Note: the PDK is modified. The flow below ran on IHP SG13G2 with a modified .lib file, in which the cells' delays, pin capacitances and power were randomly rescaled. The results are therefore not those of the original IHP SG13G2. The other PDK files (.lef, .gds, wire RC) are unchanged.

`config.mk`:
```
export PLATFORM = ihp-sg13g2
export DESIGN_NAME = pc_sequencer
export DESIGN_NICKNAME = d
export VERILOG_FILES = /design/src/rtl/pc_seq_pkg.sv /design/src/rtl/pc_sequencer_ret_stack.sv /design/src/rtl/pc_sequencer.sv
export SDC_FILE = /design/constraint.sdc
export NUM_CORES = 1
export LEC_CHECK = 0
export BUFFER_PORTS_ARGS = -buffer_cell sg13g2_buf_4
export CELL_PAD_IN_SITES_DETAIL_PLACEMENT = 1
export CELL_PAD_IN_SITES_GLOBAL_PLACEMENT = 1
export CORE_ASPECT_RATIO = 0.7
export CORE_UTILIZATION = 40
export CTS_BUF_LIST = sg13g2_buf_4 sg13g2_buf_8
export DETAILED_ROUTE_END_ITERATION = 8
export LIB_FILES = /design/modified/sg13g2_stdcell_typ_1p20V_25C.lib
export PLACE_DENSITY_LB_ADDON = 0.2
export SLEW_MARGIN = 20
export SYNTH_ARGS = -nofsm -noshare
export SYNTH_HDL_FRONTEND = slang
export SYNTH_SLANG_ARGS = --single-unit
```
`constraint.sdc`:
```
create_clock -name CLK -period 1.05 [get_ports CLK]
set_input_delay 0.1575 -clock CLK [delete_from_list [all_inputs] [get_ports CLK]]
set_output_delay 0.1575 -clock CLK [all_outputs]
set_load 0.05 [all_outputs]
```
`src/rtl/pc_seq_pkg.sv`:
```
// Shared program-flow definitions: opcode constants, fault encodings and sequencer states.
// The instruction register imports the same opcode constants.
package pc_seq_pkg;

  localparam int unsigned OPC_W = 12;
  localparam int unsigned CODE_W = 22;

  localparam logic [OPC_W-1:0]  BSR_OPCODE = 12'b011100000000;
  localparam logic [CODE_W-1:0] RET_CODE   = 22'b0000011000000000000000;

  localparam logic [1:0] FAULT_NONE = 2'b00;
  localparam logic [1:0] FAULT_OVF  = 2'b01;
  localparam logic [1:0] FAULT_UNF  = 2'b10;

  typedef enum logic [1:0] {
    BOOT  = 2'd0,
    RUN   = 2'd1,
    FAULT = 2'd2
  } state_t;

endpackage

```
`src/rtl/pc_sequencer_ret_stack.sv`:
```
// Return-address LIFO with a registered depth pointer.
// Storage is not reset; only the depth pointer defines which entries are valid.
module ret_stack #(
  parameter int unsigned DATA_W = 10,
  parameter int unsigned DEPTH  = 4
) (
  input  logic                      clk,
  input  logic                      rst_n,
  input  logic                      clr,
  input  logic                      push,
  input  logic                      pop,
  input  logic [DATA_W-1:0]         data_in,
  output logic [DATA_W-1:0]         top,
  output logic [$clog2(DEPTH):0]    depth,
  output logic                      full,
  output logic                      empty
);

  localparam int unsigned PTR_W = $clog2(DEPTH);
  localparam int unsigned CNT_W = PTR_W + 1;

  logic [DATA_W-1:0] mem [DEPTH];
  logic [CNT_W-1:0]  cnt;
  logic              do_push;
  logic              do_pop;

  assign full    = (cnt == CNT_W'(DEPTH));
  assign empty   = (cnt == '0);
  assign depth   = cnt;
  assign do_push = push && !full && !clr;
  assign do_pop  = pop && !empty && !clr && !push;
  assign top     = mem[PTR_W'(cnt - CNT_W'(1))];

  always_ff @(posedge clk or negedge rst_n) begin
    if (!rst_n) begin
      cnt <= '0;
    end else if (clr) begin
      cnt <= '0;
    end else if (do_push) begin
      cnt <= cnt + CNT_W'(1);
    end else if (do_pop) begin
      cnt <= cnt - CNT_W'(1);
    end
  end

  always_ff @(posedge clk) begin
    if (do_push) begin
      mem[PTR_W'(cnt)] <= data_in;
    end
  end

endmodule

```
`src/rtl/pc_sequencer.sv`:
```
// Program counter sequencer: owns the BOOT/RUN/FAULT FSM, the next-pc mux and
// BSR/RET decode on the prefetched code word, backed by a hardware return stack.
module pc_sequencer
  import pc_seq_pkg::*;
#(
  parameter int unsigned INSTR_W     = 22,
  parameter int unsigned PC_W        = 10,
  parameter int unsigned STACK_DEPTH = 4
) (
  input  logic                         CLK,
  input  logic                         RESET_n,
  input  logic                         HOLD,
  input  logic                         fault_clr,
  input  logic [INSTR_W-1:0]           pr_code,
  output logic [PC_W-1:0]              pc,
  output logic                         ir_load,
  output logic [$clog2(STACK_DEPTH):0] stack_depth,
  output logic                         stack_full,
  output logic                         stack_empty,
  output logic                         fault,
  output logic [1:0]                   fault_code
);

  state_t          state;
  logic            is_ret;
  logic            is_bsr;
  logic            step;
  logic            push;
  logic            pop;
  logic [PC_W-1:0] pc_inc;
  logic [PC_W-1:0] pc_bsr;
  logic [PC_W-1:0] stack_top;

  // RET has priority over BSR in decode
  assign is_ret  = (pr_code == RET_CODE);
  assign is_bsr  = !is_ret && (pr_code[INSTR_W-1:PC_W] == BSR_OPCODE);
  assign pc_inc  = pc + PC_W'(1);
  assign pc_bsr  = pc + pr_code[PC_W-1:0];

  assign ir_load = (state == RUN) && !HOLD;
  assign step    = ir_load && !fault_clr;
  assign push    = step && is_bsr && !stack_full;
  assign pop     = step && is_ret && !stack_empty;

  ret_stack #(
    .DATA_W (PC_W),
    .DEPTH  (STACK_DEPTH)
  ) u_stack (
    .clk     (CLK),
    .rst_n   (RESET_n),
    .clr     (fault_clr),
    .push    (push),
    .pop     (pop),
    .data_in (pc_inc),
    .top     (stack_top),
    .depth   (stack_depth),
    .full    (stack_full),
    .empty   (stack_empty)
  );

  // fault_clr restarts from any state and overrides HOLD and decode
  always_ff @(posedge CLK or negedge RESET_n) begin
    if (!RESET_n) begin
      state      <= BOOT;
      pc         <= '0;
      fault      <= 1'b0;
      fault_code <= FAULT_NONE;
    end else if (fault_clr) begin
      state      <= BOOT;
      pc         <= '0;
      fault      <= 1'b0;
      fault_code <= FAULT_NONE;
    end else begin
      case (state)
        BOOT: state <= RUN;
        RUN: begin
          if (!HOLD) begin
            if (is_ret) begin
              if (stack_empty) begin
                state      <= FAULT;
                fault      <= 1'b1;
                fault_code <= FAULT_UNF;
              end else begin
                pc <= stack_top;
              end
            end else if (is_bsr) begin
              if (stack_full) begin
                state      <= FAULT;
                fault      <= 1'b1;
                fault_code <= FAULT_OVF;
              end else begin
                pc <= pc_bsr;
              end
            end else begin
              pc <= pc_inc;
            end
          end
        end
        FAULT: state <= FAULT;
        default: state <= BOOT;
      endcase
    end
  end

endmodule

```
`ihp-sg13g2_excerpts/config.mk`:
```
# Excerpt of ihp-sg13g2/config.mk
# A value set with ?= is a default, which the design's own settings replace.
export DONT_USE_CELLS += \
sg13g2_lgcp_1 \
sg13g2_sighold \
sg13g2_slgcp_1 \
sg13g2_dfrbp_2
export MIN_ROUTING_LAYER    ?= Metal2
export MAX_ROUTING_LAYER    ?= Metal5
```
`ihp-sg13g2_excerpts/tech.lef`:
```
# Excerpt of ihp-sg13g2/lef/sg13g2_tech.lef
LAYER Metal2
  TYPE ROUTING ;
  DIRECTION VERTICAL ;
  PITCH 0.48 ;
  WIDTH 0.20 ;
END Metal2
LAYER Metal3
  TYPE ROUTING ;
  DIRECTION HORIZONTAL ;
  PITCH 0.42 ;
  WIDTH 0.20 ;
END Metal3
LAYER Metal4
  TYPE ROUTING ;
  DIRECTION VERTICAL ;
  PITCH 0.48 ;
  WIDTH 0.20 ;
END Metal4
LAYER Metal5
  TYPE ROUTING ;
  DIRECTION HORIZONTAL ;
  PITCH 0.42 ;
  WIDTH 0.20 ;
END Metal5
# Excerpt of ihp-sg13g2/lef/sg13g2_stdcell.lef
SITE CoreSite
  CLASS CORE ;
  SIZE 0.48 BY 3.78 ;
END CoreSite
```
`ihp-sg13g2_excerpts/setRC.tcl`:
```
# Excerpt of ihp-sg13g2/setRC.tcl
# kohm/um and pF/um, for estimates until the routed wires are extracted.
set_layer_rc -layer Metal2 -resistance 2.53519E-03 -capacitance 1.69121E-04
set_layer_rc -layer Metal3 -resistance 1.54329E-03 -capacitance 1.82832E-04
set_layer_rc -layer Metal4 -resistance 6.31424E-04 -capacitance 1.66454E-04
set_layer_rc -layer Metal5 -resistance 6.84051E-04 -capacitance 8.57431E-05
set_wire_rc -signal -resistance 2.07259E-03 -capacitance 1.73072E-04
set_wire_rc -clock -resistance 2.48603E-03 -capacitance 1.44812E-04
```
`ihp-sg13g2_excerpts/modified/cells.lib`:
```
/* modified .lib (not the original values) */
/* Excerpt of the modified library that the flow read. It holds, for a selection of cell families,
   the type with the most instances after synthesis (run 1). Some cells of the worst setup path
   after layout (run 1) are included. Some of that path's arcs have their delay table, with only the
   index points near the path's slews and loads. Of an arc's conditions, only those that set its
   delay on the path are kept. The other tables are samples, cut to their first index points.
   Everything else is left out. */
/* /design/modified/sg13g2_stdcell_typ_1p20V_25C.lib (modified) */
library (sg13g2_stdcell_typ_1p20V_25C) {
  delay_model : table_lookup;
  capacitive_load_unit (1,pf);
  leakage_power_unit : "1pW";
  time_unit : "1ns";
  voltage_unit : "1V";
  nom_voltage : 1.2;
  power_lut_template (POWER_7x7ds1) {
    variable_1 : input_transition_time;
    variable_2 : total_output_net_capacitance;
  }
  lu_table_template (TIMING_DELAY_7x7ds1) {
    variable_1 : input_net_transition;
    variable_2 : total_output_net_capacitance;
  }
  power_lut_template (passive_POWER_7x1ds1) {
    variable_1 : input_transition_time;
  }
  cell (sg13g2_a21oi_1) {
    area : 9.072;
    cell_leakage_power : 62.9624;
    pin (Y) {
      direction : "output";
      function : "!((A1*A2)+B1)";
    }
    pin (A1) {
      direction : "input";
      capacitance : 0.0029235;
    }
    pin (A2) {
      direction : "input";
      capacitance : 0.00295801;
    }
    pin (B1) {
      direction : "input";
      capacitance : 0.00279194;
    }
  }
  cell (sg13g2_a22oi_1) {
    area : 10.8486;
    pin (Y) {
      direction : "output";
      function : "!((A1*A2)+(B1*B2))";
      timing () {
        related_pin : "A2";
        timing_sense : negative_unate;
        timing_type : combinational;
        when : "(A1 * B1)";
        cell_fall (TIMING_DELAY_7x7ds1) {
          index_1 ("0.0186, 0.0966, 0.174");
          index_2 ("0.001, 0.0234");
          values ( \
            "0.0343514, 0.10178", \
            "0.0557855, 0.128286", \
            "0.0703675, 0.151474" \
          );
        }
      }
    }
    pin (A1) {
      direction : "input";
      capacitance : 0.0030105;
    }
    pin (A2) {
      direction : "input";
      capacitance : 0.00300282;
    }
    pin (B1) {
      direction : "input";
      capacitance : 0.00294673;
    }
    pin (B2) {
      direction : "input";
      capacitance : 0.00292493;
    }
  }
  cell (sg13g2_and2_1) {
    area : 9.072;
    cell_leakage_power : 112.84;
    pin (X) {
      direction : "output";
      function : "(A*B)";
      timing () {
        related_pin : "A";
        timing_sense : positive_unate;
        timing_type : combinational;
        cell_rise (TIMING_DELAY_7x7ds1) {
          index_1 ("0.0186, 0.0966, 0.174");
          index_2 ("0.001, 0.0234");
          values ( \
            "0.0629826, 0.128328", \
            "0.0935628, 0.159833", \
            "0.11363, 0.180685" \
          );
        }
      }
    }
    pin (A) {
      direction : "input";
      capacitance : 0.00249171;
    }
    pin (B) {
      direction : "input";
      capacitance : 0.0024854;
    }
  }
  cell (sg13g2_buf_1) {
    area : 7.2576;
    cell_leakage_power : 50.7458;
    pin (X) {
      direction : "output";
      function : "A";
      timing () {
        related_pin : "A";
        timing_sense : positive_unate;
        timing_type : combinational;
        cell_rise (TIMING_DELAY_7x7ds1) {
          index_1 ("0.0186, 0.0966");
          index_2 ("0.001, 0.0234, 0.039");
          values ( \
            "0.0367787, 0.0853331, 0.117579", \
            "0.061401, 0.110429, 0.142727" \
          );
        }
      }
    }
    pin (A) {
      direction : "input";
      capacitance : 0.00174281;
    }
  }
  cell (sg13g2_dfrbpq_1) {
    area : 48.9888;
    cell_leakage_power : 408.413;
    pin (Q) {
      direction : "output";
      function : "IQ";
    }
    pin (CLK) {
      direction : "input";
      capacitance : 0.00274198;
      internal_power () {
        rise_power (passive_POWER_7x1ds1) {
          index_1 ("0.0186, 0.0966");
          values ( \
            "0.0131457, 0.012686" \
          );
        }
      }
    }
    pin (D) {
      direction : "input";
      capacitance : 0.00140542;
    }
    pin (RESET_B) {
      direction : "input";
      capacitance : 0.00503579;
    }
    ff (IQ,IQN) {
      clear : "RESET_B'";
      clocked_on : "CLK";
      next_state : "D";
    }
  }
  cell (sg13g2_dfrbpq_2) {
    area : 50.8032;
    pin (Q) {
      direction : "output";
      function : "IQ";
      timing () {
        related_pin : "CLK";
        timing_sense : non_unate;
        timing_type : rising_edge;
        cell_rise (TIMING_DELAY_7x7ds1) {
          index_1 ("0.0186, 0.0966, 0.174");
          index_2 ("0.001, 0.0468, 0.078");
          values ( \
            "0.154081, 0.220105, 0.26018", \
            "0.188626, 0.254642, 0.294686", \
            "0.212258, 0.27826, 0.318266" \
          );
        }
      }
    }
    pin (CLK) {
      direction : "input";
      capacitance : 0.00275127;
    }
    pin (D) {
      direction : "input";
      capacitance : 0.00140905;
    }
    pin (RESET_B) {
      direction : "input";
      capacitance : 0.00507941;
    }
    ff (IQ,IQN) {
      clear : "RESET_B'";
      clocked_on : "CLK";
      next_state : "D";
    }
  }
  cell (sg13g2_inv_1) {
    area : 5.4432;
    cell_leakage_power : 36.5419;
    pin (Y) {
      direction : "output";
      function : "!(A)";
    }
    pin (A) {
      direction : "input";
      capacitance : 0.00186384;
    }
  }
  cell (sg13g2_inv_2) {
    area : 7.2576;
    pin (Y) {
      direction : "output";
      function : "!(A)";
      timing () {
        related_pin : "A";
        timing_sense : negative_unate;
        timing_type : combinational;
        cell_fall (TIMING_DELAY_7x7ds1) {
          index_1 ("0.0186, 0.0966");
          index_2 ("0.001, 0.0468");
          values ( \
            "0.0204173, 0.0845669", \
            "0.0403774, 0.138354" \
          );
        }
      }
    }
    pin (A) {
      direction : "input";
      capacitance : 0.00368867;
    }
  }
  cell (sg13g2_mux4_1) {
    area : 38.1024;
    cell_leakage_power : 246.437;
    pin (X) {
      direction : "output";
      function : "(A0*(!S0*!S1))+(A1*(S0*!S1))+(A2*(!S0*S1))+(A3*(S0*S1))";
      timing () {
        related_pin : "A0";
        timing_sense : positive_unate;
        timing_type : combinational;
        cell_rise (TIMING_DELAY_7x7ds1) {
          index_1 ("0.0186, 0.0966");
          index_2 ("0.001, 0.0234, 0.039");
          values ( \
            "0.098995, 0.156366, 0.188742", \
            "0.122721, 0.180189, 0.212578" \
          );
        }
      }
    }
    pin (A0) {
      direction : "input";
      capacitance : 0.00281022;
    }
    pin (A1) {
      direction : "input";
      capacitance : 0.00278734;
    }
    pin (A2) {
      direction : "input";
      capacitance : 0.00280886;
    }
    pin (A3) {
      direction : "input";
      capacitance : 0.00287124;
    }
    pin (S0) {
      direction : "input";
      capacitance : 0.00833127;
    }
    pin (S1) {
      direction : "input";
      capacitance : 0.00506823;
    }
  }
  cell (sg13g2_nand2_1) {
    area : 7.2576;
    cell_leakage_power : 51.9972;
    pin (Y) {
      direction : "output";
      function : "!(A*B)";
      timing () {
        related_pin : "A";
        timing_sense : negative_unate;
        timing_type : combinational;
        cell_rise (TIMING_DELAY_7x7ds1) {
          index_1 ("0.0186, 0.0966, 0.174");
          index_2 ("0.001, 0.0234");
          values ( \
            "0.016357, 0.0625394", \
            "0.031468, 0.0932494", \
            "0.0390091, 0.117582" \
          );
        }
      }
      internal_power () {
        related_pin : "B";
        rise_power (POWER_7x7ds1) {
          index_1 ("0.0186, 0.0966, 0.174");
          index_2 ("0.001, 0.0234, 0.039");
          values ( \
            "0.00205242, 0.00220766, 0.00218169", \
            "0.00189191, 0.00206443, 0.00206989", \
            "0.00201432, 0.00199954, 0.00203859" \
          );
        }
      }
    }
    pin (A) {
      direction : "input";
      capacitance : 0.00253962;
    }
    pin (B) {
      direction : "input";
      capacitance : 0.00262075;
    }
  }
  cell (sg13g2_nor2_1) {
    area : 7.2576;
    cell_leakage_power : 36.4863;
    pin (Y) {
      direction : "output";
      function : "!(A+B)";
    }
    pin (A) {
      direction : "input";
      capacitance : 0.00270621;
    }
    pin (B) {
      direction : "input";
      capacitance : 0.00259796;
    }
  }
  cell (sg13g2_nor3_2) {
    area : 16.3296;
    pin (Y) {
      direction : "output";
      function : "!(A+B+C)";
      timing () {
        related_pin : "C";
        timing_sense : negative_unate;
        timing_type : combinational;
        cell_fall (TIMING_DELAY_7x7ds1) {
          index_1 ("0.0186, 0.0966");
          index_2 ("0.001, 0.0468");
          values ( \
            "0.022135, 0.0757892", \
            "0.0438244, 0.122676" \
          );
        }
      }
    }
    pin (A) {
      direction : "input";
      capacitance : 0.00512612;
    }
    pin (B) {
      direction : "input";
      capacitance : 0.0051191;
    }
    pin (C) {
      direction : "input";
      capacitance : 0.00495895;
    }
  }
  cell (sg13g2_o21ai_1) {
    area : 9.072;
    cell_leakage_power : 86.1152;
    pin (Y) {
      direction : "output";
      function : "!((A1+A2)*B1)";
      timing () {
        related_pin : "A1";
        timing_sense : negative_unate;
        timing_type : combinational;
        cell_fall (TIMING_DELAY_7x7ds1) {
          index_1 ("0.0186, 0.0966, 0.174");
          index_2 ("0.001, 0.0234, 0.039");
          values ( \
            "0.0435621, 0.132901, 0.19373", \
            "0.0688195, 0.165962, 0.227231", \
            "0.0844928, 0.19392, 0.25761" \
          );
        }
      }
      internal_power () {
        related_pin : "B1";
        rise_power (POWER_7x7ds1) {
          index_1 ("0.0186, 0.0966, 0.174");
          index_2 ("0.001, 0.0234");
          values ( \
            "0.00243386, 0.00317192", \
            "0.00221345, 0.00283272", \
            "0.00242654, 0.00262483" \
          );
        }
      }
    }
    pin (A1) {
      direction : "input";
      capacitance : 0.00249495;
    }
    pin (A2) {
      direction : "input";
      capacitance : 0.00247204;
    }
    pin (B1) {
      direction : "input";
      capacitance : 0.00237513;
    }
  }
  cell (sg13g2_or2_1) {
    area : 9.072;
    cell_leakage_power : 101.108;
    pin (X) {
      direction : "output";
      function : "(A+B)";
      timing () {
        related_pin : "A";
        timing_sense : positive_unate;
        timing_type : combinational;
        cell_rise (TIMING_DELAY_7x7ds1) {
          index_1 ("0.0186, 0.0966");
          index_2 ("0.001, 0.0234");
          values ( \
            "0.0603124, 0.130905", \
            "0.100078, 0.17123" \
          );
        }
      }
    }
    pin (A) {
      direction : "input";
      capacitance : 0.0017775;
    }
    pin (B) {
      direction : "input";
      capacitance : 0.00165393;
    }
  }
  cell (sg13g2_tiehi) {
    area : 7.2576;
    cell_leakage_power : 26.1297;
    pin (L_HI) {
      direction : "output";
      function : "1";
    }
  }
  cell (sg13g2_xnor2_1) {
    area : 14.5152;
    cell_leakage_power : 81.8021;
    pin (Y) {
      direction : "output";
      function : "!(A^B)";
      timing () {
        related_pin : "B";
        timing_sense : positive_unate;
        timing_type : combinational;
        when : "A";
        cell_fall (TIMING_DELAY_7x7ds1) {
          index_1 ("0.0186, 0.0966, 0.174");
          index_2 ("0.001, 0.0234");
          values ( \
            "0.0841697, 0.190932", \
            "0.121631, 0.231217", \
            "0.145955, 0.256895" \
          );
        }
      }
    }
    pin (A) {
      direction : "input";
      capacitance : 0.0037666;
    }
    pin (B) {
      direction : "input";
      capacitance : 0.00340917;
    }
  }
}
```
Results with the modified .lib:
* Word-level counts from Yosys, hierarchy flattened
Memory sizes are Yosys's and may differ from the RTL's.
Index checks and enable logic that the tools add are counted.
** Storage, ports and cells
- Register bits after elaboration :: 18
- RAM bits :: 40
- Bits of input ports :: 26
- Word-level logic and storage cells :: 82
- Memories :: 1
** Memories
- u_stack.mem :: words 4, width 10, read ports 1, clocked after Yosys merged registers in 0, wr ports 1, line pc_sequencer_ret_stack.sv:22 : logic [DATA_W-1:0] mem [DEPTH];
** Cells by class
- Add/sub/neg operators :: 4
- Equal/unequal tests :: 13
- Muxes and demuxes :: 32
- Reduce and logical (&&, ||, !) cells :: 27
** Operators with widths (count)
- 10-bit 2-to-1 mux :: 7
- 2-bit 2-to-1 mux :: 12
- 22-bit by 17-bit == test with 1-bit output (second input constant) :: 1
- 12-bit by 11-bit == test with 1-bit output (second input constant) :: 1
- 1-bit logical AND :: 12
- 10-bit by 1-bit adder with 10-bit output (second input constant) :: 1
- 10-bit adder :: 1
- 1-bit 2-to-1 mux :: 9
- 3-bit 2-to-1 mux :: 3
- 3-bit nonzero test :: 3
- 4-bit by 3-bit != test with 1-bit output (second input constant) :: 2
- 4-bit != test (second input constant) :: 2
- 4-bit AND reduction :: 2
- 1-bit logical NOT :: 6
- 3-bit != test (second input constant) :: 2
- 2-bit case mux with 3 select lines :: 1
- 5-bit AND reduction :: 1
- 3-bit by 1-bit adder with 3-bit output (second input constant) :: 1
- 3-bit == test (second input constant) :: 1
- 3-bit logical NOT :: 1
- 3-bit by 2-bit != test with 1-bit output (second input constant) :: 1
- 3-bit by 1-bit subtractor with 3-bit output (second input constant) :: 1
- 2-bit by 1-bit == test with 1-bit output (second input constant) :: 1
- 2-bit == test (second input constant) :: 1
- other kinds (3) :: 3

* Longest topological paths before layout
Gate-level depths: netlist (run 1).
- Depth after elaboration :: 11
- Gate-level depth with buffers :: 10

* Hierarchy
A second synthesis (run 1) with hierarchy kept.
** Unflattened totals
- Cells, all modules :: 391
- Area, all modules :: 6769.3 sq um
** Modules (own cells, without submodules)
- ret_stack :: instances 1, cells each 131, area each 3627.0 sq um, sequential area each 2106.5 sq um
- pc_sequencer :: instances 1, cells each 260, area each 3142.3 sq um, sequential area each 734.8 sq um

* Least setup slack after synthesis (run 1)
OpenSTA, ideal clock, no wires.
- Path type :: register -> register
- Start point :: register u_stack.cnt[1] (netlist: u_stack.depth[1])
- End point :: register u_stack.cnt[1] (netlist: u_stack.depth[1])
- Setup time :: 112 ps
- Arrival :: 1305 ps
- Required time :: 938 ps
- Path slack :: -366 ps
- Cell stages (with the launch flop) :: 7
- Buffers on the path :: 1
- Period minus slack after synthesis :: 1416 ps
- Cell sequence :: dfrbpq_1 buf_8 nor3_1 nor4_1 a21oi_1 xor2_1 nor2_1
** On the way
- Longest elaborated chain between the ends :: 7
- Elaborated cells between the ends (all ways) :: 18
- Classes of those cells :: 2 x add/sub; 1 x eq/ne; 3 x mux; 12 x reduce/logical
** Ends and longest elaborated chain
- from (decl) :: line pc_sequencer_ret_stack.sv:23 : logic [CNT_W-1:0] cnt;
- from (signal assigned) :: line pc_sequencer_ret_stack.sv:40 : cnt <= cnt + CNT_W'(1);
- from (signal assigned) :: line pc_sequencer_ret_stack.sv:42 : cnt <= cnt - CNT_W'(1);
- 3-bit logical NOT (*) :: line pc_sequencer_ret_stack.sv:28 : assign empty = (cnt == '0);
- via stack_empty :: line pc_sequencer.sv:19 : output logic stack_empty,
- 1-bit logical NOT (*) :: line pc_sequencer_ret_stack.sv:31, pc_sequencer.sv:43
- 1-bit logical AND :: line pc_sequencer.sv:43 : assign pop = step && is_ret && !stack_empty;
- 1-bit logical AND (*) (3 in series) :: line pc_sequencer_ret_stack.sv:31 : assign do_pop = pop && !empty && !clr && !push;
- 3-bit nonzero test (no line) (*)
Mark *: on every way through the listed nets, which the timed path passes. The rest lies on a longest branch. The select of a mux whose other input is x is not followed.
A chain may end at the register's enable or synchronous reset.

* Worst setup path in the final report (run 1)
- Start point :: register pc[2]
- End point :: register pc[8]
** On the way
- Longest elaborated chain between the ends :: 7
- Elaborated cells between the ends (all ways) :: 8
- Classes of those cells :: 2 x add/sub; 6 x mux
** Ends and longest elaborated chain
- from (decl) :: line pc_sequencer.sv:15 : output logic [PC_W-1:0] pc,
- from (signal assigned) :: line pc_sequencer.sv:84 : pc <= stack_top;
- from (signal assigned) :: line pc_sequencer.sv:92 : pc <= pc_bsr;
- from (signal assigned) :: line pc_sequencer.sv:95 : pc <= pc_inc;
- 10-bit adder :: line pc_sequencer.sv:38 : assign pc_bsr = pc + pr_code[PC_W-1:0];
- 10-bit 2-to-1 mux :: line pc_sequencer.sv:87 : if (stack_full) begin
- 10-bit 2-to-1 mux (*) :: line pc_sequencer.sv:86 : end else if (is_bsr) begin
- 10-bit 2-to-1 mux (*) :: line pc_sequencer.sv:78 : if (is_ret) begin
- 10-bit 2-to-1 mux (*) :: line pc_sequencer.sv:77 : if (!HOLD) begin
- 10-bit 2-to-1 mux (*) :: line pc_sequencer.sv:74 : case (state)
- 10-bit 2-to-1 mux (*) :: line pc_sequencer.sv:68 : end else if (fault_clr) begin
Mark *: on every way between the ends. The rest lies on a longest branch, timed or not. The select of a mux whose other input is x is not followed.

* Cells and area after synthesis (run 1), for the excerpt's cell types
** Instances and area
- nand2_1 :: count 60, area of all instances 435.5 sq um
- o21ai_1 :: count 59, area of all instances 535.2 sq um
- dfrbpq_1 :: count 58, area of all instances 2841.4 sq um
- nor2_1 :: count 24, area of all instances 174.2 sq um
- a21oi_1 :: count 20, area of all instances 181.4 sq um
- buf_1 :: count 19, area of all instances 137.9 sq um
- xnor2_1 :: count 15, area of all instances 217.7 sq um
- inv_1 :: count 14, area of all instances 76.2 sq um
- and2_1 :: count 12, area of all instances 108.9 sq um
- mux4_1 :: count 10, area of all instances 381.0 sq um
- a22oi_1 :: count 6, area of all instances 65.1 sq um
- or2_1 :: count 4, area of all instances 36.3 sq um
- nor3_2 :: count 2, area of all instances 32.7 sq um
- tiehi :: count 1, area of all instances 7.3 sq um
- other types (25) :: count 124, area of all instances 1520.5 sq um
- all cells :: count 428, area of all instances 6751.2 sq um

* Cell delays on the worst setup path of the routed design (run 1)
With extracted wires. A load is pins plus wire; the timer also models wire resistance, so a delay can differ from the table's value at that load.
** Launch
- Path type :: register -> register
- Launch clock arrival :: 0.1425 ns
** Arc by arc
- dfrbpq_2 :: timing arc CLK -> Q, edge in and out rise -> rise, wire delay to the input 0.0000 ns, slew at the input 0.0187 ns, fanout 4, output load 0.0274 pF, arc delay 0.1919 ns
- buf_1 :: timing arc A -> X, edge in and out rise -> rise, wire delay to the input 0.0004 ns, slew at the input 0.0615 ns, fanout 1, output load 0.0106 pF, arc delay 0.0712 ns
- inv_2 :: timing arc A -> Y, edge in and out rise -> fall, wire delay to the input 0.0002 ns, slew at the input 0.0389 ns, fanout 2, output load 0.0116 pF, arc delay 0.0425 ns
- a221oi_1 :: timing arc A1 -> Y, edge in and out fall -> rise, wire delay to the input 0.0002 ns, slew at the input 0.0311 ns, fanout 1, output load 0.0033 pF, arc delay 0.0938 ns
- buf_2 :: timing arc A -> X, edge in and out rise -> rise, wire delay to the input 0.0000 ns, slew at the input 0.0788 ns, fanout 2, output load 0.0125 pF, arc delay 0.0760 ns
- a22oi_1 :: timing arc A2 -> Y, edge in and out rise -> fall, wire delay to the input 0.0002 ns, slew at the input 0.0282 ns, fanout 3, output load 0.0170 pF, arc delay 0.0853 ns
- buf_1 :: timing arc A -> X, edge in and out fall -> fall, wire delay to the input 0.0004 ns, slew at the input 0.0944 ns, fanout 1, output load 0.0087 pF, arc delay 0.0770 ns
- nor3_2 :: timing arc A -> Y, edge in and out fall -> rise, wire delay to the input 0.0001 ns, slew at the input 0.0279 ns, fanout 1, output load 0.0066 pF, arc delay 0.0988 ns
- nor3_2 :: timing arc C -> Y, edge in and out rise -> fall, wire delay to the input 0.0001 ns, slew at the input 0.0814 ns, fanout 2, output load 0.0149 pF, arc delay 0.0620 ns
- xnor2_1 :: timing arc B -> Y, edge in and out fall -> fall, wire delay to the input 0.0003 ns, slew at the input 0.0488 ns, fanout 2, output load 0.0058 pF, arc delay 0.1219 ns
- a221oi_1 :: timing arc B2 -> Y, edge in and out fall -> rise, wire delay to the input 0.0000 ns, slew at the input 0.0656 ns, fanout 1, output load 0.0058 pF, arc delay 0.1193 ns
- o21ai_1 :: timing arc A1 -> Y, edge in and out rise -> fall, wire delay to the input 0.0001 ns, slew at the input 0.0996 ns, fanout 1, output load 0.0040 pF, arc delay 0.0824 ns
** At the end point
- Arrival :: 1.2667 ns
- Required time :: 1.0809 ns
- Path slack :: -0.1858 ns

Results with the modified .lib:
==> results of run 1 <==
==> layout make-up <==
| type | instances | area [um2] | share of cell area [%] |
|---|---|---|---|
| clock buffer | 23 | 488 | 5.12 |
| tie | 40 | 290 | 3.04 |
| clock inverter | 7 | 38.1 | 0.399 |
| sequential | 58 | 2860 | 30.0 |
| timing repair buffer | 205 | 2290 | 24.0 |
| multi-input combinational | 311 | 3490 | 36.6 |
| inverter | 14 | 78.0 | 0.818 |
==> stage by stage <==
| stage | power (mW) | cell area, um2 |
|---|---|---|
| 3_3_place_gp | 3.99 | 8220 |
| 2_1_floorplan | 3.82 | 7150 |
| 5_1_grt | 6.80 | 9540 |
| 6_report | 6.61 | 9540 |
| 4_1_cts | 6.60 | 9030 |
| 3_5_place_dp | 4.00 | 8220 |
==> path summary, 6_finish.rpt <==
kind                                   start           endpoint  slack, ns
max                                    pc[2]              pc[8]      -0.19
min                                  RESET_n              pc[1]       0.20
max reg2reg                            pc[2]              pc[8]      -0.19
min reg2reg                u_stack.mem[3][6]  u_stack.mem[3][6]       0.24
max in group asynchronous            RESET_n   u_stack.depth[2]       0.64
min in group CLK                   fault_clr              fault       0.22
==> routing by layer <==
| layer | track usage, % | vias up | share of wire, % | wire, um |
|---|---|---|---|---|
| Metal5 | 0 | - | 0 | 0 |
| Metal3 | 14.4 | 49 | 45 | 7590 |
| Metal2 | 20.6 | 1670 | 54 | 9210 |
| Metal4 | 0 | 0 | 1.1 | 186 |
| Metal1 | - | 1957 | - | - |
==> where the power goes <==
group          internal [mW]  switching [mW]
registers               3.59         0.00876
logic                  0.258           0.199
clock network           1.92           0.639
==> flip-flops by register name, summed over array words and instances, names as in the netlist <==
| name | flops |
|---|---|
| u_stack.mem | 40 |
| pc | 10 |
| u_stack.depth | 3 |
| fault_code | 2 |
| state | 2 |
| fault | 1 |
==> critical path, stage by stage (launching register included) <==
cell	delay (ns)
dfrbpq_2	0.19
buf_1	0.07
inv_2	0.04
a221oi_1	0.09
buf_2	0.08
a22oi_1	0.09
buf_1	0.08
nor3_2	0.10
nor3_2	0.06
xnor2_1	0.12
a221oi_1	0.12
o21ai_1	0.08
==> Yosys cell counts, drive strengths merged (8+ instances only) <==
cell	n	area share, %
buf	43	7.4
a21oi	21	2.9
a21o	8	1.5
nand2b	10	1.3
nand2	61	6.6
mux4	10	5.6
inv	14	1.1
nor4	10	1.9
o21ai	59	7.9
nand3	9	1.2
nor2	26	2.9
and2	12	1.6
xnor2	15	3.2
dfrbpq	58	42
nor3	23	3.3
==> cell families after synthesis <==
| group | Yosys count | synth area share [%] |
|---|---|---|
| compound gates | 100 | 14.6 |
| xor+xnor | 21 | 4.52 |
| buf+inv | 58 | 8.79 |
| flops | 58 | 42.1 |
| simple gates | 176 | 23.1 |
| other cells | 1 | 0.108 |
| mux | 14 | 6.75 |
==> repair_timing <==
| item | 4_1_cts | 5_1_grt |
|---|---|---|
| endpoints found under the setup margin | 53 | 54 |
| pin swaps | 31 | 54 |
| resized for setup | 29 | 53 |
| gates cloned | 0 | 0 |
| setup buffers | 15 | 21 |
==> impl_metrics.tcl, run 1 <==
set metrics [dict create \
    status "finished, violations left" \
    violations "fanout limit, setup timing" \
    final_antenna_net_count 0 \
    vdd_drop_max_v 0.00811 \
    htree_levels 4 \
    finalSetupTns_ns -1.19 \
    crit_path_end_kind "flop" \
    ys_warn_count 1 \
    clk_pin_slew_ns 0.02 \
    min_period_ns 1.24 \
    die_w_um 190 \
    pre_cts_slack_ns -0.299 \
    syn_area_per_cell_um2 15.8 \
    tightest_slew_ns 0.271 \
    fin_ws_ns -0.186 \
    fmax_mhz 809 \
    drcViolationCount 0 \
    io_pins 45 \
    cts_tree "built" \
    dr.pass1.iters 4 \
    vias 3676 \
    grt_pass1_vias 4044 \
    drt_iter0_drc 159 \
    dp_hpwl_um 13000 \
    hp-class "in2async" \
    final_nets 673 \
    dieHeight_um 144 \
    gp_congestion 0.466 \
    ys_seq_area_share_pct 42.1 \
    antenna_found_initial 0 \
    cp-start-kind "flop" \
    max_cap_viol_count 0 \
    skew_ns 0.00212 \
    clk_latency_ns 0.14 \
    grt_setup_unrepaired "yes" \
    grt_pass1_wl_um 26400 \
    cts-root-buf "buf_8" \
    fillers 1135 \
    start_util_pct 41.3 \
    cts_buffers 17 \
    drv_fanout 1 \
    layout_commonest_cell "buf_1" \
    clock_sinks 58 \
    synth_cell_types 39 \
    hold_viol 0 \
    p_leak_nw 205 \
    vias_per_cell 5.59 \
    finalMaxSlewViolations 0 \
    grt-ovfl-total 0 \
    hold_buffers 0 \
    dp.cells 598 \
    dieArea_mm2 0.0273 \
    n_antenna_cell 0 \
    layout.cells.non_filler 658 \
    fp-row-count 28 \
    port_buffers 44 \
    synth_flop_cell "dfrbpq_1" \
    routedWlPerCell_um 25.8 \
    ys_ff_latch 58 \
    routed_wirelength_um 17000 \
    holdWs_ns 0.199 \
    final_cell_mix "buf_1, o21ai_1, nand2_1" \
    clk_path_buf_depth 2 \
    setup_viol 19 \
    max_slew_margin_pct 89.2 \
    finalCritPeriodShare_pct 118 \
    p_per_area_mw_per_mm2 693 \
    crit_fanout 4 \
    grtUsageTotal_pct 8.56 \
    drive_above_1_share_pct 27.5 \
    synth_area_mm2 0.00675 \
    core_mm2 0.0164 \
    reg2reg_depth 11 \
    tap_cells 0 \
    grt_max_degree 17 \
    required_ns 1.08 \
    path_class "reg2reg" \
    fin_util_pct 58.3 \
    areaGrowthSynthToFinish_pct 41.3 \
    worstPathArrival_ns 1.27 \
    syn_inst 428 \
]
No activity file was read; power rests on OpenSTA's default activity.
==> run 2: changes to the inputs <==
BUFFER_PORTS_ARGS = unset   (was -buffer_cell sg13g2_buf_4)
CORE_UTILIZATION = 47   (was 40)
DONT_BUFFER_PORTS = 1   (was unset)
Results with the modified .lib:
==> run 2 against run 1 <==
Net effect: the run still ends with fanout limit, setup timing unresolved; first-iteration DRC count rose by 11%; worst setup slack improved by 0.0038 ns; core utilization rose by 3.6 points; sequential power barely moved; via count rose by 0.84%; final cell count fell by 7.0%; count of clock-buffer cells in the layout did not move; non-clock buffer count fell by 48; design area fell by 9.1%; global-route usage rose by 1.1 points; sequential share of layout area rose by 3.0 points; routed wire length rose by 1.2%; critical endpoint is now pc[7].
==> impl_metrics.tcl, run 2 (synthesized netlist as in run 1, its figures left out) <==
set metrics [dict create \
    status "finished, violations left" \
    violations "fanout limit, setup timing" \
    port_buffers 0 \
    hold_depth 1 \
    grt_setup_unrepaired "yes" \
    max_slew_margin_pct 90.0 \
    post_dp_cell_area_mm2 0.00750 \
    gp_congestion 0.464 \
    drv_fanout 1 \
    clk_pin_slew_ns 0.02 \
    crit_fanout 5 \
    r2r-end "pc[7]" \
    dieArea_mm2 0.0241 \
    grt-ovfl-total 0 \
    postLayoutCellArea_mm2 0.00867 \
    fin_ws_ns -0.182 \
    clk_path_buf_depth 2 \
    fmax_mhz 812 \
    cts_buffers 17 \
    fp-row-count 26 \
    hold-path-endpoint "fault" \
    antenna_found_initial 0 \
    drcViolationCount 0 \
    drt_iter0_drc 177 \
    rrSetupSlack_ns -0.18 \
    clk_latency_ns 0.15 \
    routedWlPerCell_um 28.1 \
    dr.pass1.iters 4 \
    cp-start-kind "flop" \
    hold_viol 0 \
    vias 3707 \
    p_leak_nw 159 \
    cp-startpoint "pc[3]" \
    grt_max_degree 19 \
    htree_levels 4 \
    path_class "reg2reg" \
    io_pins 45 \
    vias_per_cell 6.06 \
    dp_hpwl_um 12600 \
    fin_util_pct 61.9 \
    dieHeight_um 135 \
    path_buf_inv 3 \
    grt_pass1_vias 3733 \
    core_mm2 0.0140 \
    finalMaxSlewViolations 0 \
    cts-root-buf "buf_8" \
    grt_pass1_wl_um 26000 \
    finalSetupTns_ns -1.57 \
    routed_wirelength_um 17200 \
    setup_viol 26 \
    cts_tree "built" \
    reg2reg_depth 11 \
    drive_above_1_share_pct 21.6 \
    critical-path-max-stage-delay_ns 0.25 \
    p_per_area_mw_per_mm2 750 \
    min_period_ns 1.23 \
    r2r_start "pc[3]" \
    final_nets 625 \
    max_cap_viol_count 0 \
    finalCritPeriodShare_pct 117 \
    clock_sinks 58 \
    vdd_drop_max_v 0.00836 \
    grtUsageTotal_pct 9.67 \
    areaGrowthSynthToFinish_pct 28.4 \
    dr_wl_metal3_um 7370 \
    worstPathArrival_ns 1.27 \
    die_w_um 178 \
    cp_top_family "simple AND/OR/NAND/NOR gates" \
    wl_metal4_um 435 \
    max_flop_register "u_stack.mem" \
    cp_slowest_cell "or4_1" \
    skew_ns 0.00424 \
    crit_path_end_kind "flop" \
    n_antenna_cell 0 \
    holdWs_ns 0.0541 \
    path_cells "buf_8, buf_1, a21o_1, a221oi_1, buf_2, nor3_2, nor4_2, or4_1, mux2_1, o21ai_1, a21oi_1" \
    required_ns 1.08 \
    start_util_pct 48.2 \
    hp-start "fault_clr" \
    hp-class "in2reg" \
    tap_cells 0 \
    largest_reg_flops 40 \
    final_cell_mix "buf_1, o21ai_1, nand2_1" \
    tightest_slew_ns 0.251 \
    wl_metal2_um 9380 \
    layout_commonest_cell "buf_1" \
    final_antenna_net_count 0 \
]
-- run 2: stage by stage --
| stage | cells | power [mW] | setup WS [ns] |
|---|---|---|---|
| CTS | 593 | 6.48 | -0.129 |
| finish | 612 | 6.51 | -0.182 |
| global placement | 543 | 3.84 | -0.162 |
| global route | 612 | 6.66 | -0.283 |
| detailed placement | 543 | 3.85 | -0.164 |
| floorplan | 467 | 3.82 | -0.103 |
-- run 2: how the worst max path moves through the flow --
stage | to | slack [ns] | cells past startpoint
2_1_floorplan | pc[7] | -0.10 | 9
6_report | pc[7] | -0.18 | 11
5_1_grt | pc[8] | -0.28 | 11
3_3_place_gp | pc[2] | -0.16 | 9
3_5_place_dp | u_stack.mem[1][0] | -0.16 | 8
4_1_cts | pc[7] | -0.13 | 10
-- run 2: worst register-to-register path, stage delays in order (launching register included) --
cell,delay (ns)
dfrbpq_2,0.19
buf_8,0.06
buf_1,0.05
a21o_1,0.07
a221oi_1,0.05
buf_2,0.07
nor3_2,0.10
nor4_2,0.05
or4_1,0.25
mux2_1,0.10
o21ai_1,0.08
a21oi_1,0.05
-- run 2: final cells by class --
type / count / area, um2
tie: 40 / 290
fill: 947 / 5340
sequential: 58 / 2860
clock buffer: 23 / 488
timing repair buffer: 157 / 1420
inverter: 14 / 76.2
multi-input combinational: 311 / 3490
clock inverter: 9 / 49.0
-- run 2: routing by layer --
| metal | part of all wire [%] | track usage (%) |
|---|---|---|
| Metal5 | 0 | 0 |
| Metal4 | 2.5 | 0.0767 |
| Metal2 | 55 | 24.6 |
| Metal3 | 43 | 15.1 |
-- run 2: what timing repair did --
item                                    4_1_cts  5_1_grt
pin swaps                                    32       35
hold buffers                                  0        0
resized for setup                            20       45
endpoints found under the setup margin       29       56
setup buffers                                25       25
-- run 2: power by group --
group,total [mW],internal (mW),switching [mW]
Sequential,3.60,3.59,0.00873
Combinational,0.286,0.139,0.147
Clock,2.62,1.93,0.691
==> run 3: changes to the inputs <==
CORE_UTILIZATION = 46   (was 47)
CTS_BUF_LIST = unset   (was sg13g2_buf_4 sg13g2_buf_8)
TNS_END_PERCENT = 10   (was unset)
Results with the modified .lib:
==> run 3 against run 2 <==
Net effect: the flow still finishes with violations (fanout limit, setup timing); global-route usage decreased by 0.53 points; core utilization decreased by 0.52 points; first-iteration DRC count increased by 38%; non-clock buffer count decreased by 18; clock skew increased by 0.00088 ns; die area increased by 1.7%; combinational power decreased by 5%; power increased by 25%; critical path depth decreased by 1; hold slack got worse by 0.033 ns; critical endpoint unchanged.
==> impl_metrics.tcl, run 3 (synthesized netlist as in run 1, its figures left out) <==
set metrics [dict create \
    p_leak_nw 166 \
    drv_fanout 1 \
    port_buffers 0 \
    grt-ovfl-total 0 \
    status "finished, violations left" \
    htree_levels 4 \
    fp-row-count 26 \
    final_cell_mix "buf_1, nand2_1, o21ai_1" \
    power.total_mw 8.16 \
    vdd_drop_max_v 0.0210 \
    vias_per_cell 5.84 \
    worstPathArrival_ns 1.29 \
    grt_max_degree 19 \
    required_ns 1.12 \
    postLayoutCellArea_mm2 0.00871 \
    tap_cells 0 \
    cts_buffers 17 \
    dieArea_mm2 0.0245 \
    hp-class "in2reg" \
    final_nets 607 \
    violations "fanout limit, setup timing" \
    cp_slowest_cell "or4_1" \
    io_pins 45 \
    start_util_pct 47.5 \
    fmax_mhz 821 \
    routedWlPerCell_um 27.0 \
    final_antenna_net_count 0 \
    hold_viol 0 \
    n_antenna_cell 0 \
    layout_commonest_cell "buf_1" \
    drive_above_1_share_pct 18.0 \
    cp_top_family "simple AND/OR/NAND/NOR gates" \
    clk_path_buf_depth 2 \
    finalCritPeriodShare_pct 116 \
    path_cells "buf_1, a21o_1, a221oi_1, buf_2, nor3_2, nor4_1, or4_1, mux2_1, o21ai_1, a21oi_1" \
    tightest_slew_ns 0.245 \
    die_w_um 180 \
    largest_reg_flops 40 \
    critical-path-max-stage-delay_ns 0.25 \
    grtUsageTotal_pct 9.15 \
    max_flop_register "u_stack.mem" \
    routed_wirelength_um 16000 \
    fin_ws_ns -0.168 \
    max_cap_viol_count 0 \
    max_slew_margin_pct 90.2 \
    antenna_found_initial 0 \
    post_dp_cell_area_mm2 0.00754 \
    clk_latency_ns 0.18 \
    path_class "reg2reg" \
    rrSetupSlack_ns -0.17 \
    grt_pass1_vias 3727 \
    vias 3467 \
    clk_pin_slew_ns 0.02 \
    dieHeight_um 136 \
    skew_ns 0.00513 \
    cts_tree "built" \
    drcViolationCount 0 \
    clock_sinks 58 \
    grt_setup_unrepaired "yes" \
    grt_pass1_wl_um 25200 \
    p_per_area_mw_per_mm2 936 \
    cts-root-buf "buf_8" \
    min_period_ns 1.22 \
    path_buf_inv 2 \
    core_mm2 0.0142 \
    areaGrowthSynthToFinish_pct 29.1 \
    gp_congestion 0.461 \
    crit_path_end_kind "flop" \
    drt_iter0_drc 245 \
    dp_hpwl_um 12300 \
    cp-start-kind "flop" \
    crit_fanout 8 \
    dr.pass1.iters 4 \
    setup_viol 23 \
    finalMaxSlewViolations 0 \
]
run 3: changes by cell type in the layout (fill, tap and decap cells not counted), moves of 3 or more:
cell / before / now
nor4_1: 5 / 8
buf_16: 0 / 16
buf_2: 42 / 35
nor4_2: 5 / 2
buf_8: 26 / 4
buf_4: 14 / 9
inv_1: 23 / 13
buf_1: 98 / 106
run 3: metrics by stage:
stage / setup TNS (ns) / hold slack [ns] / setup slack [ns] / cells / utilization (%)
CTS: -1.20 / 0.00549 / -0.149 / 592 / 60.4
detailed placement: -7.06 / 0.210 / -0.202 / 550 / 53.1
floorplan: -2.13 / 0.224 / -0.103 / 467 / -
global route: -3.66 / 0.0133 / -0.253 / 594 / 61.4
global placement: -4.79 / 0.209 / -0.172 / 550 / 53.1
finish: -1.60 / 0.0213 / -0.168 / 594 / 61.4
run 3: repair_timing:
| item | CTS | global route |
|---|---|---|
| hold endpoints to repair | 0 | 1 |
| cloned | 0 | 0 |
| pin swaps | 20 | 14 |
| endpoints found under the setup margin | 25 | 55 |
| hold buffers | 0 | 1 |
| setup buffers | 10 | 3 |
| gates resized for setup | 11 | 23 |
run 3: cell type report:
cell class                 instances  area (um2)
tie                               40         290
clock buffer                      32         902
fill                             955        5480
sequential                        58        2860
timing repair buffer             139        1150
multi-input combinational        311        3430
inverter                          14        81.6
run 3: report_power, final:
group	total, mW	internal (mW)	switching [mW]
Combinational	0.273	0.136	0.137
Clock	4.28	3.48	0.807
Sequential	3.60	3.59	0.0102
Total	8.16	7.20	0.955
run 3: path summary, 6_finish.rpt:
path                                   start                 to  cells after the start
max in group asynchronous            RESET_n           state[0]                      0
min                                fault_clr              pc[3]                      1
max reg2reg                            pc[2]              pc[7]                     10
min reg2reg                u_stack.mem[2][9]  u_stack.mem[2][9]                      2
min in group asynchronous            RESET_n              pc[1]                      0
max                                    pc[2]              pc[7]                     10
run 3: routing by layer:
metal / vias up / wire length [um] / global-route usage [%]
Metal2: 1597 / 8730 / 22.9
Metal4: 0 / 235 / 0.0942
Metal3: 48 / 7070 / 14.6
Metal5: - / 0 / 0
Metal1: 1822 / - / -
